===== config.mk =====
export PLATFORM = ihp-sg13g2
export DESIGN_NAME = apb_req_arbiter
export DESIGN_NICKNAME = d
export VERILOG_FILES = /design/src/rtl/apb_req_arbiter.sv
export SDC_FILE = /design/constraint.sdc
export NUM_CORES = 1
export LEC_CHECK = 0
export ABC_AREA = 1
export BUFFER_PORTS_ARGS = -buffer_cell sg13g2_buf_4
export CAP_MARGIN = 20
export CORE_ASPECT_RATIO = 1.5
export CORE_MARGIN = 25
export CORE_UTILIZATION = 34
export DETAILED_ROUTE_END_ITERATION = 16
export PLACE_DENSITY = 0.7
export SETUP_SLACK_MARGIN = 0.4
export SLEW_MARGIN = 20
export SYNTH_ARGS = -nofsm -noshare
export SYNTH_HDL_FRONTEND = slang
export SYNTH_SLANG_ARGS = --single-unit

===== constraint.sdc =====
create_clock -name PCLK -period 1.5 [get_ports PCLK]
set_clock_uncertainty 0.1 [all_clocks]
set_input_delay 0.225 -clock PCLK [delete_from_list [all_inputs] [get_ports PCLK]]
set_output_delay 0.225 -clock PCLK [all_outputs]
set_load 0.01 [all_outputs]

===== src/rtl/apb_req_arbiter.sv =====
// Round-robin arbiter sharing one APB master bridge between NUM_REQ requesters.
// Optional wait-state timeout is compiled in with `define APB_ARB_TIMEOUT_EN.
module apb_req_arbiter #(
  parameter int NUM_REQ = 4,
  parameter int ADDR_W  = 8,
  parameter int DATA_W  = 8,
  parameter int TIMEOUT = 16
) (
  input  logic                      PCLK,
  input  logic                      PRESET,
  input  logic [NUM_REQ-1:0]        req_valid,
  input  logic [NUM_REQ-1:0]        req_write,
  input  logic [NUM_REQ*ADDR_W-1:0] req_addr,
  input  logic [NUM_REQ*DATA_W-1:0] req_wdata,
  output logic [NUM_REQ-1:0]        req_done,
  output logic [DATA_W-1:0]         rsp_rdata,
  output logic                      rsp_err,
  output logic                      busy,
  output logic [2:0]                gnt_id,
  output logic                      transfer,
  output logic                      READ_WRITE,
  output logic [ADDR_W-1:0]         apb_write_paddr,
  output logic [ADDR_W-1:0]         apb_read_paddr,
  output logic [DATA_W-1:0]         apb_write_data,
  input  logic                      PENABLE,
  input  logic                      PREADY,
  input  logic                      PSLVERR,
  input  logic [DATA_W-1:0]         PRDATA
);

  typedef enum logic [1:0] {
    S_IDLE  = 2'd0,
    S_ISSUE = 2'd1,
    S_WAIT  = 2'd2,
    S_RESP  = 2'd3
  } state_t;

  state_t              r_state;
  logic [2:0]          r_last_grant;

`ifdef APB_ARB_TIMEOUT_EN
  localparam int CNT_W = $clog2(TIMEOUT + 1);
  logic [CNT_W-1:0]    r_wait_cnt;
`endif

  logic                w_any;
  logic [2:0]          w_winner;
  logic                w_sel_wr;
  logic [ADDR_W-1:0]   w_sel_addr;
  logic [DATA_W-1:0]   w_sel_wdata;
  logic [NUM_REQ-1:0]  w_done_vec;
  logic                w_complete;

  // Rotating-priority search starting one past the last granted requester.
  always_comb begin
    w_any    = 1'b0;
    w_winner = 3'd0;
    for (int k = 1; k <= NUM_REQ; k++) begin
      for (int i = 0; i < NUM_REQ; i++) begin
        if (!w_any && req_valid[i] && (i == ((int'(r_last_grant) + k) % NUM_REQ))) begin
          w_any    = 1'b1;
          w_winner = 3'(i);
        end else begin
          w_any    = w_any;
        end
      end
    end
  end

  // Select the winner's request fields and build the completion one-hot.
  always_comb begin
    w_sel_wr    = 1'b0;
    w_sel_addr  = '0;
    w_sel_wdata = '0;
    w_done_vec  = '0;
    for (int i = 0; i < NUM_REQ; i++) begin
      if (w_winner == 3'(i)) begin
        w_sel_wr    = req_write[i];
        w_sel_addr  = req_addr[i*ADDR_W +: ADDR_W];
        w_sel_wdata = req_wdata[i*DATA_W +: DATA_W];
      end else begin
        w_sel_wr    = w_sel_wr;
      end
      w_done_vec[i] = (gnt_id == 3'(i));
    end
  end

  // PSLVERR alone also ends the access: the bridge aborts on error.
  assign w_complete = PENABLE & (PREADY | PSLVERR);

  // Arbitration FSM with all outputs registered.
  always_ff @(posedge PCLK or posedge PRESET) begin
    if (PRESET) begin
      r_state         <= S_IDLE;
      r_last_grant    <= 3'(NUM_REQ - 1);
      req_done        <= '0;
      rsp_rdata       <= '0;
      rsp_err         <= 1'b0;
      busy            <= 1'b0;
      gnt_id          <= 3'd0;
      transfer        <= 1'b0;
      READ_WRITE      <= 1'b0;
      apb_write_paddr <= '0;
      apb_read_paddr  <= '0;
      apb_write_data  <= '0;
`ifdef APB_ARB_TIMEOUT_EN
      r_wait_cnt      <= '0;
`endif
    end else begin
      transfer <= 1'b0;
      req_done <= '0;
      case (r_state)
        S_IDLE: begin
          if (w_any) begin
            gnt_id          <= w_winner;
            READ_WRITE      <= w_sel_wr;
            apb_write_paddr <= w_sel_addr;
            apb_read_paddr  <= w_sel_addr;
            apb_write_data  <= w_sel_wr ? w_sel_wdata : '0;
            transfer        <= 1'b1;
            busy            <= 1'b1;
            r_state         <= S_ISSUE;
          end else begin
            r_state         <= S_IDLE;
          end
        end
        S_ISSUE: begin
`ifdef APB_ARB_TIMEOUT_EN
          r_wait_cnt <= '0;
`endif
          r_state    <= S_WAIT;
        end
        S_WAIT: begin
          if (w_complete) begin
            rsp_rdata <= (!READ_WRITE && !PSLVERR) ? PRDATA : '0;
            rsp_err   <= PSLVERR;
            req_done  <= w_done_vec;
            r_state   <= S_RESP;
`ifdef APB_ARB_TIMEOUT_EN
          end else if (r_wait_cnt == CNT_W'(TIMEOUT - 1)) begin
            rsp_rdata <= '0;
            rsp_err   <= 1'b1;
            req_done  <= w_done_vec;
            r_state   <= S_RESP;
          end else begin
            r_wait_cnt <= r_wait_cnt + CNT_W'(1);
            r_state    <= S_WAIT;
`else
          end else begin
            r_state   <= S_WAIT;
`endif
          end
        end
        S_RESP: begin
          r_last_grant <= gnt_id;
          busy         <= 1'b0;
          r_state      <= S_IDLE;
        end
        default: begin
          r_state <= S_IDLE;
        end
      endcase
    end
  end

endmodule


# After elaboration in Yosys (flattened, before gate mapping)
# Cells that the tools add are included.
# op_classes
n_addsub	4
eq_ne	22
n_mux	54
bitwise	6
n_reduce_logical	64
# op_table
cell	n
logical NOT 32 bit	4
2-to-1 mux 8 bit	10
2-to-1 mux 3 bit	14
logical AND 1 bit	32
2-to-1 mux 1 bit	26
== test 3 bit (first input constant)	8
logical NOT 1 bit	17
== test 2 x 3 -> 1 bit (first input constant)	4
== test 3 x 2 -> 1 bit (second input constant)	4
2-to-1 mux 4 bit	2
case mux 2 bit (4 select lines)	1
OR reduction 2 bit	4
== test 3 x 1 -> 1 bit (second input constant)	2
logical NOT 3 bit	2
AND reduction 2 bit	3
adder 2 x 1 -> 2 bit (second input constant)	2
adder 2 bit (second input constant)	2
AND 1 bit (first input constant)	4
== test 2 bit (second input constant)	2
== test 2 x 1 -> 1 bit (second input constant)	1
logical NOT 2 bit	1
!= test 2 bit (second input constant)	1
case mux 1 bit (2 select lines)	1
nonzero test 2 bit	1
other kinds (2)	2
# word_totals
ff_bits	39
input_bits	85
output_inout_bits	43
wordCells	161

# Logic depth before layout (Yosys ltp)
# Gate-level depths: netlist of run 1.
# logic_depth
depth_word	72
depth_mapped	17
mapped_depth_nobuf	17

# Worst setup path before layout of run 1
# No wires, ideal clock.
# synth_path
path_kind	reg-to-reg
startpoint	reg r_last_grant[0]
endpoint	reg apb_write_data[0]
setup_ps	118
t_arrival_ps	1326
required_ps	1282
setup_slack_ps	-44
path_stages_with_launch	17
n_path_buf	0
period_less_slack_ps	1544
cell_sequence	dfrbpq_1 -> nand3_1 -> nand2_2 -> nor2_2 -> nand2_2 -> nand3_1 -> inv_1 -> nand2_2 -> nor2_2 -> nand2_2 -> nor2_2 -> nand2_2 -> nand2_2 -> nor2_2 -> nor2b_2 -> nand2_1 -> nand2_1
# synth_via
elab_chain_cells	72
elab_cells_between_ends	119
cone_classes	4 x add/sub; 15 x eq/ne; 40 x mux; 4 x bitwise; 56 x reduce/logical
# synth_lines
item	line_no	rtl
start, declared	39	logic [2:0] r_last_grant;
start signal, assigned	95	r_last_grant <= 3'(NUM_REQ - 1);
start signal, assigned	155	r_last_grant <= gnt_id;
adder 2 x 1 -> 2 bit	60	if (!w_any && req_valid[i] && (i == ((int'(r_last_grant) + k) % NUM_REQ))) begin
OR reduction 2 bit (no source line)	n/a	
AND 1 bit (no source line)	n/a	
logical NOT 32 bit	60	
logical AND 1 bit	60	
2-to-1 mux 1 bit	60	
logical NOT 1 bit	60	
logical AND 1 bit (2 in series)	60	
[... 50 more ...]	n/a	
logical AND 1 bit (2 in series)	60	
2-to-1 mux 1 bit	60	
logical NOT 1 bit	60	
logical AND 1 bit (2 in series)	60	
2-to-1 mux 3 bit	60	
logical NOT 3 bit	77	if (w_winner == 3'(i)) begin
2-to-1 mux 8 bit or 2-to-1 mux 1 bit (tied branches) (4 in series)	77	
2-to-1 mux 8 bit	119	apb_write_data <= w_sel_wr ? w_sel_wdata : '0;
end signal, assigned	119	
end, declared	24	output logic [DATA_W-1:0] apb_write_data,
# Parallel ways exist; a longest one is shown, timed or not.
# A chain may end at the register's enable or synchronous reset.

# Worst setup path in the final report of run 1
# layout_path
startpoint	reg r_last_grant[0]
endpoint	reg apb_read_paddr[1]
# layout_via
elab_chain_cells	71
elab_cells_between_ends	114
cone_classes	4 x add/sub; 15 x eq/ne; 35 x mux; 4 x bitwise; 56 x reduce/logical
# layout_lines
item	line_no	rtl
adder 2 x 1 -> 2 bit	60	
OR reduction 2 bit (no source line)	n/a	
AND 1 bit (no source line)	n/a	
logical NOT 32 bit	60	
logical AND 1 bit	60	
2-to-1 mux 1 bit	60	
logical NOT 1 bit	60	
logical AND 1 bit (2 in series)	60	
[... 49 more ...]	n/a	
logical NOT 1 bit	60	
logical AND 1 bit (2 in series)	60	
2-to-1 mux 1 bit	60	
logical NOT 1 bit	60	
logical AND 1 bit (2 in series)	60	
2-to-1 mux 3 bit	60	
logical NOT 3 bit	77	
2-to-1 mux 8 bit (4 in series)	77	
end signal, assigned	118	apb_read_paddr <= w_sel_addr;
end, declared	23	output logic [ADDR_W-1:0] apb_read_paddr,
# Parallel ways exist; a longest one is shown, timed or not.

==> key figures, run 1 <==
Outcome
  • Run status: complete, but fails checks
  • Failing checks: setup timing

Floorplan
  • Chip width: 139 um
  • Initial cell density of the core: 0.347
  • Tapcells: 0
  • Core Region: 11700 um2
  • Die H: 184 um
  • Row cnt: 35
  • Die Area: between 20000 and 30000 um2
  • Io pins: 128

Pwr
  • Sequential power share: 0.341
  • Gate power share: 0.577
  • Leak: between 300 and 400 nW
  • Pwr/cell area: approximately 870 nW/um2
  • Clock share of power: 0.082
  • Worst VDD drop: 0.0155 V
  • Sw Ratio: 0.347
  • P_sw: 2.12 mW
  • Internal Power: between 3 and 4 mW

Drt
  • DRC Markers: 0
  • Via Count: 2589
  • Initial DRC count: 76
  • Vias per inst: 5.07
  • WL/cell: 25.8 um
  • Drt first pass iters: 4
  • Post-Route WL: 13200 um
  • Final ANT Viol Nets: 0

Logic synthesis
  • Share of the synthesized area in the top cell type: 0.457
  • Yosys cell types: 26
  • Syn Area/Cell: between 10 and 15 um2
  • Cell taking the most area after synthesis: dfrbpq_1
  • Synth Flop Type: dfrbpq_1
  • Seq/Total Area, Yosys: 0.457
  • Synth Warn #: 1
  • Most frequent cell after synthesis: nand2_1
  • Syn nets: around 390
  • Cell area after synthesis: 4080 um2
  • Number of synthesized register bits: 38
  • Top cells by count, synth: nand2_1 (68), dfrbpq_1 (38), a21oi_1 (30)
  • Gate Count Post-Synth: 300
  • Top post-synthesis cells by area: dfrbpq_1 (46%), nand2_1 (12%), a21oi_1 (6.7%)

Layout
  • N_diodes: 0
  • Synth-to-Final Area Change: 71.8%
  • Final instance area: 7000 um2
  • Final nets: 591
  • Final Non-Filler Cells: 511
  • Final Util: 0.596
  • Layout cell share with drive strength beyond 1: 0.458
  • Fill cells: slightly below 700

Setup path
  • Crit-path leading delay family: simple AND/OR/NAND/NOR gates
  • CP Capture Point: apb_read_paddr[1]
  • Max stage delay on crit path: around 0.23 ns
  • Worst reg2reg endpoint: apb_read_paddr[1]
  • CP endpoint kind: flip-flop
  • Most Frequent Cell on Critical Path: nor2_2
  • Cell Chain, Critical Path: buf_2 > nand3_1 > nand2_2 > nor2_2 > nand4_1 > nor2_2 > buf_1 > nor2_2 > nor2_2 > buf_8 > nand2_2 > o21ai_1 > nor2b_1 > a21oi_1
  • Critical path depth: 14
  • Maximum fanout along the worst path: 8
  • CP required: around 1.5 ns
  • Worst path bufs/invs: 3
  • Crit. Startpoint: r_last_grant[0]
  • RR Startpoint: r_last_grant[0]
  • Kind of critical path: reg2reg
  • Worst EP arrival: 1.71 ns
  • CP Launch Type: flip-flop
  • Slowest CP cell: dfrbpq_2
  • Reg2reg setup slack: -0.21 ns
  • Reg2reg path depth: 14

CTS
  • Maximum clock insertion buffer count: 2
  • Hold_buf cts: 0
  • CTS sink cnt: 38
  • Worst skew pair latency: roughly 0.22 ns
  • Cts bufs inserted: 9
  • H-Tree Depth: 3
  • Clock-pin slew on the worst setup and hold paths: 0.04 ns
  • Root Driver: buf_4
  • TritonCTS clock tree: built

STA
  • Max-slew headroom: 0.871
  • Final hold viol count: 0
  • Max-fanout violation count: 0
  • RSZ-0062 raised after global routing: yes
  • Fmax: between 0.5 and 0.6 GHz
  • Final Max Tran Viols: 0
  • Final Cycle Share: 1.14
  • Period minus WS final: 1.71 ns
  • Worst Tran Pin Value: 0.324 ns
  • Hold WS: about 0.067 ns
  • Final setup viols: 21
  • Final worst slack: -0.206 ns

GRT
  • Total grt overflow: 0
  • Largest net degree at the start of global routing: 9
  • Total Routing Usage GR: 0.0689
  • Global-route wire length before repair: a little under 20000 um
  • Initial antenna violation count: 0
  • Vias in the first global route: 2672

Place
  • Routability cong.: 0.563
  • Port-buffer cells: approximately 130
  • Post-DP HPWL: roughly 11000 um
  • Placement Cell Area: between 6000 and 7000 um2
  • Placed Cells: between 400 and 500

Min path
  • Min-delay worst type: in2reg
  • Hold Startpoint: PRDATA[6]

Run
  • Max-cap violations: 0
==> through the flow <==
stage	power, mW	setup slack [ns]	TNS, ns
floorplan	3.61	0.0164	0
global placement	4.98	-0.240	-3.52
detailed placement	5.03	-0.282	-4.15
CTS	5.89	-0.153	-2.28
global route	6.56	-0.352	-6.26
finish	6.12	-0.206	-3.54
==> kinds of logic after synthesis <==
family | share of synthesized area
DFF | 0.457
other | 0.00178
and+or+nand+nor | 0.318
buffers and inverters | 0.0819
muxes | 0.00445
AOI/OAI and AO/OA | 0.137
==> per-layer routing <==
metal / wire length [um] / global-route usage / up-vias
Metal1: - / - / 1413
Metal2: 7530 / 0.180 / 1121
Metal3: 5280 / 0.102 / 55
Metal4: 372 / 0.00357 / 0
Metal5: 0 / 0 / -
==> layout make-up <==
cell class                 count  area (um2)  area share
clock buffer                  14         167      0.0238
clock inverter                 2        10.9     0.00155
inverter                      32         191      0.0272
multi-input combinational    213        2050       0.292
sequential                    38        1870       0.266
tie                            1        7.26     0.00104
timing repair buffer         211        2720       0.388
==> worst register-to-register path, stage delays in order (launching register included) <==
cell and delay (ns):
dfrbpq_2 0.23, buf_2 0.10, nand3_1 0.07, nand2_2 0.07
nor2_2 0.09, nand4_1 0.20, nor2_2 0.13, buf_1 0.11
nor2_2 0.07, nor2_2 0.10, buf_8 0.12, nand2_2 0.05
o21ai_1 0.04, nor2b_1 0.06, a21oi_1 0.06
==> state kept, by name (all words and copies together), names as in the netlist <==
signal,flops
rsp_err,1
transfer,1
gnt_id,2
READ_WRITE,1
busy,1
apb_write_data,8
req_done,4
apb_read_paddr,8
r_last_grant,2
rsp_rdata,8
r_state,2
==> worst min path at each step <==
stage	to	cells past startpoint	slack, ns
6_report	rsp_rdata[6]	3	0.07
4_1_cts	rsp_rdata[6]	3	0.06
5_1_grt	rsp_rdata[6]	3	0.04
2_1_floorplan	apb_write_data[0]	2	0.20
3_3_place_gp	apb_write_data[2]	2	0.18
3_5_place_dp	rsp_rdata[5]	2	0.19
==> power groups by stage <==
stage | Combinational [mW] | Sequential, mW | Clock (mW)
floorplan | 1.50 | 2.11 | 0
global placement | 2.87 | 2.10 | 0
detailed placement | 2.92 | 2.11 | 0
CTS | 3.28 | 2.10 | 0.511
global route | 3.88 | 2.13 | 0.560
finish | 3.53 | 2.09 | 0.501
==> timing repair <==
item                                    CTS  global route
endpoints found under the setup margin   27            27
gates resized for setup                  27            28
setup buffers                            20            12
hold endpoints to repair                  0             0
pin swaps                                23            19
==> cells in the final DEF (no fill, tap or decap), drive strengths merged <==
| master | netlist | layout |
|---|---|---|
| nor2 | 28 | 28 |
| nor2b | 18 | 18 |
| dfrbpq | 38 | 38 |
| nor3 | 8 | 8 |
| nand2b | 1 | 1 |
| nand2 | 76 | 76 |
| inv | 32 | 34 |
| nand4 | 3 | 3 |
| mux2 | 1 | 1 |
| a21oi | 31 | 31 |
| a22oi | 8 | 8 |
| nor4 | 1 | 1 |
| tielo | 1 | 1 |
| nand3 | 18 | 18 |
| buf | 16 | 225 |
| o21ai | 19 | 19 |
| a21o | 1 | 1 |
(Power assumes the default switching activity.)
==> inputs of run 2 (changes only) <==
--- a/config.mk
+++ b/config.mk
@@ -11,9 +11,11 @@
 export CORE_ASPECT_RATIO = 1.5
 export CORE_MARGIN = 25
 export CORE_UTILIZATION = 34
+export CTS_BUF_LIST = sg13g2_buf_8
 export DETAILED_ROUTE_END_ITERATION = 16
 export PLACE_DENSITY = 0.7
 export SETUP_SLACK_MARGIN = 0.4
+export SKIP_LAST_GASP = 1
 export SLEW_MARGIN = 20
 export SYNTH_ARGS = -nofsm -noshare
 export SYNTH_HDL_FRONTEND = slang
==> run 2 against run 1 <==
The run still ends with setup timing unresolved. Combinational power fell by 5%. Non-clock buffer count shrank 2. Register-to-register slack is essentially flat. Total power rose by 0.87%. Worst hold slack improved by 0.055 ns. Utilization decreased by 0.51 points. Largest cell class unchanged. Via count increased by 0.70%. Die area unchanged. Wire length decreased by 1.3%.
==> key figures, run 2 (same netlist as run 1, synthesis figures left out) <==
STA
  • Fmax: 0.583 GHz (-0.46%)
  • Final Max Tran Viols: 0 (unchanged)
  • Worst Tran Pin Value: 0.329 ns (+0.00481 ns)
  • RSZ-0062 raised after global routing: yes
  • Final worst slack: -0.214 ns (-0.00783 ns)
  • Max-fanout violation count: 0 (unchanged)
  • Period minus WS final: 1.71 ns (+0.00783 ns)
  • Final hold viol count: 0 (unchanged)
  • Final setup viols: 20 (-4.8%)
  • Max-slew headroom: 0.869 (-0.00192)
  • Final Cycle Share: 1.14 (+0.00522)

GRT
  • Total grt overflow: 0 (unchanged)
  • Global-route wire length before repair: 19200 um (-0.89%)
  • Vias in the first global route: 2662 (-0.37%)
  • Total Routing Usage GR: 0.0689 (unchanged)
  • Largest net degree at the start of global routing: 9 (unchanged)
  • Initial antenna violation count: 0 (unchanged)

Pwr
  • Internal Power: 4.09 mW (+2.2%)
  • Leak: 355 nW (+0.69%)
  • Pwr/cell area: 889 nW/um2 (+1.7%)
  • Overall power: 6.18 mW (+0.87%)
  • Clock share of power: 0.119 (+0.037)
  • P_sw: 2.09 mW (-1.6%)
  • Worst VDD drop: 0.0193 V (+25%)
  • Sw Ratio: 0.338 (-0.00854)
  • Gate power share: 0.543 (-0.034)
  • Sequential power share: 0.338 (-0.003)

Outcome
  • Failing checks: setup timing
  • Run status: complete, but fails checks

Layout
  • FF+latch area: 1870 um2 (unchanged)
  • Layout cell share with drive strength beyond 1: 0.422 (-0.0355)
  • Synth-to-Final Area Change: 70.3%
  • N_diodes: 0 (unchanged)
  • Leading cell type in the layout, fill and taps excluded: buf_4
  • Most frequent cells in the layout: buf_4 (130), nand2_1 (56), buf_1 (56)
  • Regs by FF count: apb_read_paddr x8, apb_write_data x8, rsp_rdata x8
  • Area of the multi-input gates: 1980 um2 (-3.5%)
  • Fill cells: 685 (+1.6%)
  • Final instance area: 6940 um2 (-0.85%)
  • Final nets: 589 (-0.34%)

Drt
  • Routed wl Metal4: 395 um (+6.2%)
  • Vias per inst: 5.12 (+1.1%)
  • WL Metal2: 7320 um (-2.8%)
  • Drt first pass iters: 6 (+2)
  • Metal3 wire length: 5290 um (+0.27%)
  • Via Count: 2607 (+0.70%)
  • Post-Route WL: 13000 um (-1.3%)
  • DRC Markers: 0 (unchanged)
  • Final ANT Viol Nets: 0 (unchanged)
  • Initial DRC count: 100 (+32%)
  • WL/cell: 25.6 um (-0.94%)

CTS
  • Root Driver: buf_8
  • H-Tree Depth: 3 (unchanged)
  • Clock-pin slew on the worst setup and hold paths: 0.03 ns (about the same)
  • TritonCTS clock tree: built
  • CTS sink cnt: 38 (unchanged)
  • Cts bufs inserted: 9 (unchanged)
  • Worst skew pair latency: 0.17 ns (-0.05 ns)
  • Hold_buf cts: 0 (unchanged)
  • Maximum clock insertion buffer count: 2 (unchanged)

Place
  • Placement Cell Area: 6310 um2 (unchanged)
  • Port-buffer cells: 126 (unchanged)
  • Post-DP HPWL: 10700 um (unchanged)
  • Routability cong.: 0.563 (unchanged)

Setup path
  • CP Launch Type: flip-flop
  • Reg2reg setup slack: -0.21 ns (about the same)
  • Worst EP arrival: 1.66 ns (-0.05 ns)
  • CP required: 1.45 ns (-0.05 ns)
  • RR Startpoint: r_last_grant[0]
  • CP endpoint kind: flip-flop
  • Kind of critical path: reg2reg
  • Crit. Startpoint: r_last_grant[0]
  • Maximum fanout along the worst path: 8 (unchanged)

Floorplan
  • Core Region: 11700 um2 (unchanged)
  • Initial cell density of the core: 0.347 (unchanged)
  • Row cnt: 35 (unchanged)
  • Die Area: 25700 um2 (unchanged)
  • Tapcells: 0 (unchanged)
  • Io pins: 128 (unchanged)
  • Die H: 184 um (unchanged)
  • Chip width: 139 um (unchanged)

Min path
  • Hold Startpoint: PRDATA[2]
  • Min-delay worst type: in2reg

Run
  • Max-cap violations: 0 (unchanged)
==> run 2: per-layer routing <==
layer | track usage | part of all wire | up-vias
Metal1 | - | - | 1411
Metal2 | 0.183 | 0.56 | 1141
Metal3 | 0.0999 | 0.41 | 55
Metal4 | 0.00339 | 0.030 | 0
Metal5 | 0 | 0 | -
==> run 2: final timing paths <==
kind                                endpoint  cells after the start
hold / removal                  rsp_rdata[2]                      3
hold reg to reg                 rsp_rdata[5]                      2
setup reg to reg           apb_read_paddr[7]                     14
min in group asynchronous       rsp_rdata[0]                      2
max in group asynchronous       rsp_rdata[3]                      3
setup / recovery           apb_read_paddr[7]                     14
==> run 2: area by class of cell <==
class / count / area share
clock inverter: 7 / 0.00549
timing repair buffer: 209 / 0.382
multi-input combinational: 213 / 0.285
clock buffer: 9 / 0.0306
tie: 1 / 0.00105
inverter: 32 / 0.0274
sequential: 38 / 0.269
==> run 2: stage by stage <==
stage,hold slack [ns],util,setup WS [ns],cells,TNS [ns]
3_3_place_gp,0.185,0.537,-0.240,463,-3.52
3_5_place_dp,0.191,0.537,-0.282,463,-4.15
4_1_cts,0.113,0.576,-0.155,496,-2.33
6_report,0.122,0.591,-0.214,509,-3.47
2_1_floorplan,0.197,-,0.0164,300,0
5_1_grt,0.109,0.591,-0.384,509,-6.65
==> run 2: power groups by stage <==
stage / clock network [mW] / registers, mW / logic [mW]
CTS: 0.748 / 2.10 / 3.13
detailed placement: 0 / 2.11 / 2.92
global route: 0.798 / 2.12 / 3.71
finish: 0.733 / 2.09 / 3.35
floorplan: 0 / 2.11 / 1.50
global placement: 0 / 2.10 / 2.87
==> run 2: what timing repair did <==
item / 4_1_cts / 5_1_grt
setup buffers: 17 / 13
endpoints found under the setup margin: 27 / 27
endpoints found under the hold margin: 0 / 0
pin swaps: 22 / 22
gates resized for setup: 18 / 16
==> run 2: critical path, stage by stage (launching register included) <==
cell and delay (ns):
dfrbpq_2 0.23, inv_4 0.04, nand3_1 0.06, nand2_2 0.08, nor3_2 0.14, nand4_1 0.14
buf_2 0.12, buf_1 0.07, nor3_2 0.10, nor2b_2 0.08, nor2_2 0.12, buf_8 0.12
nand2_2 0.04, nor2b_1 0.07, a21oi_1 0.08
==> inputs of run 3 (changes only) <==
--- a/config.mk
+++ b/config.mk
@@ -8,10 +8,11 @@
 export ABC_AREA = 1
 export BUFFER_PORTS_ARGS = -buffer_cell sg13g2_buf_4
 export CAP_MARGIN = 20
-export CORE_ASPECT_RATIO = 1.5
+export CORE_ASPECT_RATIO = 2
 export CORE_MARGIN = 25
 export CORE_UTILIZATION = 34
 export CTS_BUF_LIST = sg13g2_buf_8
+export CTS_CLUSTER_SIZE = 5
 export DETAILED_ROUTE_END_ITERATION = 16
 export PLACE_DENSITY = 0.7
 export SETUP_SLACK_MARGIN = 0.4
==> constraint.sdc (replaced) <==
create_clock -name PCLK -period 1.5 [get_ports PCLK]
set_clock_uncertainty 0.1 [all_clocks]
set_input_delay 0.225 -clock PCLK [delete_from_list [all_inputs] [get_ports PCLK]]
set_output_delay 0.225 -clock PCLK [all_outputs]
set_load 0.1 [all_outputs]
==> run 3 against run 2 <==
Highest routed layer unchanged. Maximum frequency grew 0.74%. First-iteration DRC count rose by 51%. Utilization is 0.30 points higher. The run still ends with setup timing unresolved. Critical endpoint is now apb_write_data[1]. Register-to-register slack about the same. Die area increased by 1.7%. Wire length up 1.8%.
==> key figures, run 3 (same netlist as run 1, synthesis figures left out) <==
Outcome
  • Run status: complete, but fails checks
  • Failing checks: setup timing

Layout
  • Final nets: 583 (-1.0%)
  • Most frequent cells in the layout: buf_4 (130), nand2_1 (55), buf_1 (55)
  • Layout cell share with drive strength beyond 1: 0.419 (-0.00291)
  • N_diodes: 0 (unchanged)
  • Final Util: 0.594 (+0.00302)
  • FF+latch area: 1870 um2 (unchanged)
  • Fill cells: 636 (-7.2%)
  • Synth-to-Final Area Change: 69.2%
  • Area of the multi-input gates: 1970 um2 (about the same)
  • Regs by FF count: apb_read_paddr x8, apb_write_data x8, rsp_rdata x8
  • Leading cell type in the layout, fill and taps excluded: buf_4

Drt
  • Drt first pass iters: 4 (-2)
  • WL Metal2: 7550 um (+3.1%)
  • Via Count: 2588 (-0.73%)
  • Routed wl Metal4: 465 um (+18%)
  • Post-Route WL: 13200 um (+1.8%)
  • Initial DRC count: 151 (+51%)
  • DRC Markers: 0 (unchanged)
  • Metal3 wire length: 5230 um (-1.2%)
  • Vias per inst: 5.15 (+0.46%)
  • Final ANT Viol Nets: 0 (unchanged)
  • WL/cell: 26.3 um (+3.0%)

Pwr
  • Pwr/cell area: 1090 nW/um2 (+23%)
  • Worst VDD drop: 0.0151 V (-22%)
  • Overall power: 7.52 mW (+22%)
  • Leak: 356 nW (+0.45%)

STA
  • Fmax: 0.588 GHz (+0.74%)
  • Final worst slack: -0.201 ns (+0.0126 ns)
  • Period minus WS final: 1.70 ns (-0.0126 ns)
  • Hold WS: 0.121 ns (-0.000482 ns)
  • Final hold viol count: 0 (unchanged)
  • RSZ-0062 raised after global routing: yes
  • Max-slew headroom: 0.876 (+0.00744)
  • Worst Tran Pin Value: 0.310 ns (-0.0186 ns)
  • Final Max Tran Viols: 0 (unchanged)
  • Final setup viols: 21 (+5.0%)
  • Setup TNS: -3.29 ns (+0.176 ns)
  • Max-fanout violation count: 0 (unchanged)
  • Final Cycle Share: 1.13 (-0.00842)

Place
  • Place WS: -0.274 ns (+0.00751 ns)
  • Post-DP HPWL: 11100 um (+3.6%)
  • Port-buffer cells: 126 (unchanged)
  • Routability cong.: 0.553 (-1.8%)

Run
  • Max-cap violations: 0 (unchanged)

CTS
  • Cts bufs inserted: 9 (unchanged)
  • Maximum clock insertion buffer count: 2 (unchanged)
  • Clock-pin slew on the worst setup and hold paths: 0.03 ns (about the same)
  • H-Tree Depth: 3 (unchanged)
  • TritonCTS clock tree: built
  • Hold_buf cts: 0 (unchanged)
  • CTS sink cnt: 38 (unchanged)
  • Worst skew pair latency: 0.17 ns (about the same)
  • Root Driver: buf_8

Setup path
  • CP endpoint kind: flip-flop
  • Worst EP arrival: 1.66 ns (about the same)
  • Kind of critical path: reg2reg
  • Cell Chain, Critical Path: inv_4 > nand3_1 > nand2_2 > nor2_2 > nand3_1 > nor2_2 > nand4_1 > nand2_2 > buf_2 > nand3_1 > nand2_1 > nor2_2 > nor2b_2 > buf_8 > nand2_1 > nand2_1
  • CP Launch Type: flip-flop
  • Max stage delay on crit path: 0.24 ns (about the same)
  • CP required: 1.46 ns (about the same)
  • Maximum fanout along the worst path: 7 (-1)
  • Slowest CP cell: dfrbpq_2

GRT
  • Initial antenna violation count: 0 (unchanged)
  • Total Routing Usage GR: 0.0715 (+0.00262)
  • Total grt overflow: 0 (unchanged)
  • Global-route wire length before repair: 19700 um (+2.6%)
  • Largest net degree at the start of global routing: 9 (unchanged)
  • Vias in the first global route: 2722 (+2.3%)

Min path
  • Min-delay worst type: in2reg

Floorplan
  • Initial cell density of the core: 0.351 (+0.00407)
  • Tapcells: 0 (unchanged)
  • Io pins: 128 (unchanged)
  • Die Area: 26100 um2 (+1.7%)
  • Core Region: 11600 um2 (-1.2%)
  • Row cnt: 40 (+14%)
  • Die H: 205 um (+11%)
  • Chip width: 127 um (-8.6%)
run 3: cell count changes in the layout (fill, tap and decap cells not counted), sizes merged:
cell,delta
buf,-6
run 3: layout make-up:
| class | count | area share |
|---|---|---|
| timing repair buffer | 203 | 0.378 |
| multi-input combinational | 213 | 0.286 |
| sequential | 38 | 0.270 |
| clock buffer | 9 | 0.0308 |
| inverter | 32 | 0.0279 |
| clock inverter | 7 | 0.00552 |
| tie | 1 | 0.00105 |
run 3: repair_timing:
| item | CTS | global route |
|---|---|---|
| pin swaps | 8 | 11 |
| setup endpoints to repair | 27 | 27 |
| cloned | 0 | 0 |
| gates resized for setup | 19 | 13 |
| setup buffers | 14 | 9 |
| hold endpoints to repair | 0 | 0 |
run 3: per-layer routing:
layer,global-route usage,part of all wire,vias up
Metal3,0.103,0.39,73
Metal4,0.00194,0.035,0
Metal2,0.191,0.57,1113
Metal1,-,-,1402
Metal5,0,0,-
run 3: path summary, 6_finish.rpt:
check                                startpoint           endpoint  slack (ns)  depth (start not counted)
worst max-delay path            r_last_grant[0]  apb_write_data[1]       -0.20                         16
worst min-delay path                  PRDATA[4]       rsp_rdata[4]        0.12                          3
worst max register to register  r_last_grant[0]  apb_write_data[1]       -0.20                         16
worst min register to register     rsp_rdata[1]       rsp_rdata[1]        0.20                          2
max in group asynchronous                PRESET  apb_read_paddr[3]        0.77                          3
min in group asynchronous                PRESET  apb_read_paddr[7]        0.22                          2
run 3: report_power, final:
part	switching, mW	total (mW)	internal, mW
sequential	0.203	2.11	1.90
clock	0.288	0.743	0.454
combinational	2.91	4.68	1.76
total	3.40	7.52	4.12
run 3: metrics by stage:
| stage | std cells | area (um2) |
|---|---|---|
| 2_1_floorplan | 300 | 4160 |
| 3_3_place_gp | 464 | 6280 |
| 3_5_place_dp | 464 | 6280 |
| 4_1_cts | 494 | 6760 |
| 5_1_grt | 503 | 6900 |
| 6_report | 503 | 6900 |
run 3: critical path, delay by kind of cell (launching register included):
family / cells / cell delay [ns]
AND/OR/NAND/NOR: 13 / 1.01
flip-flops: 1 / 0.24
buffers and inverters: 3 / 0.24
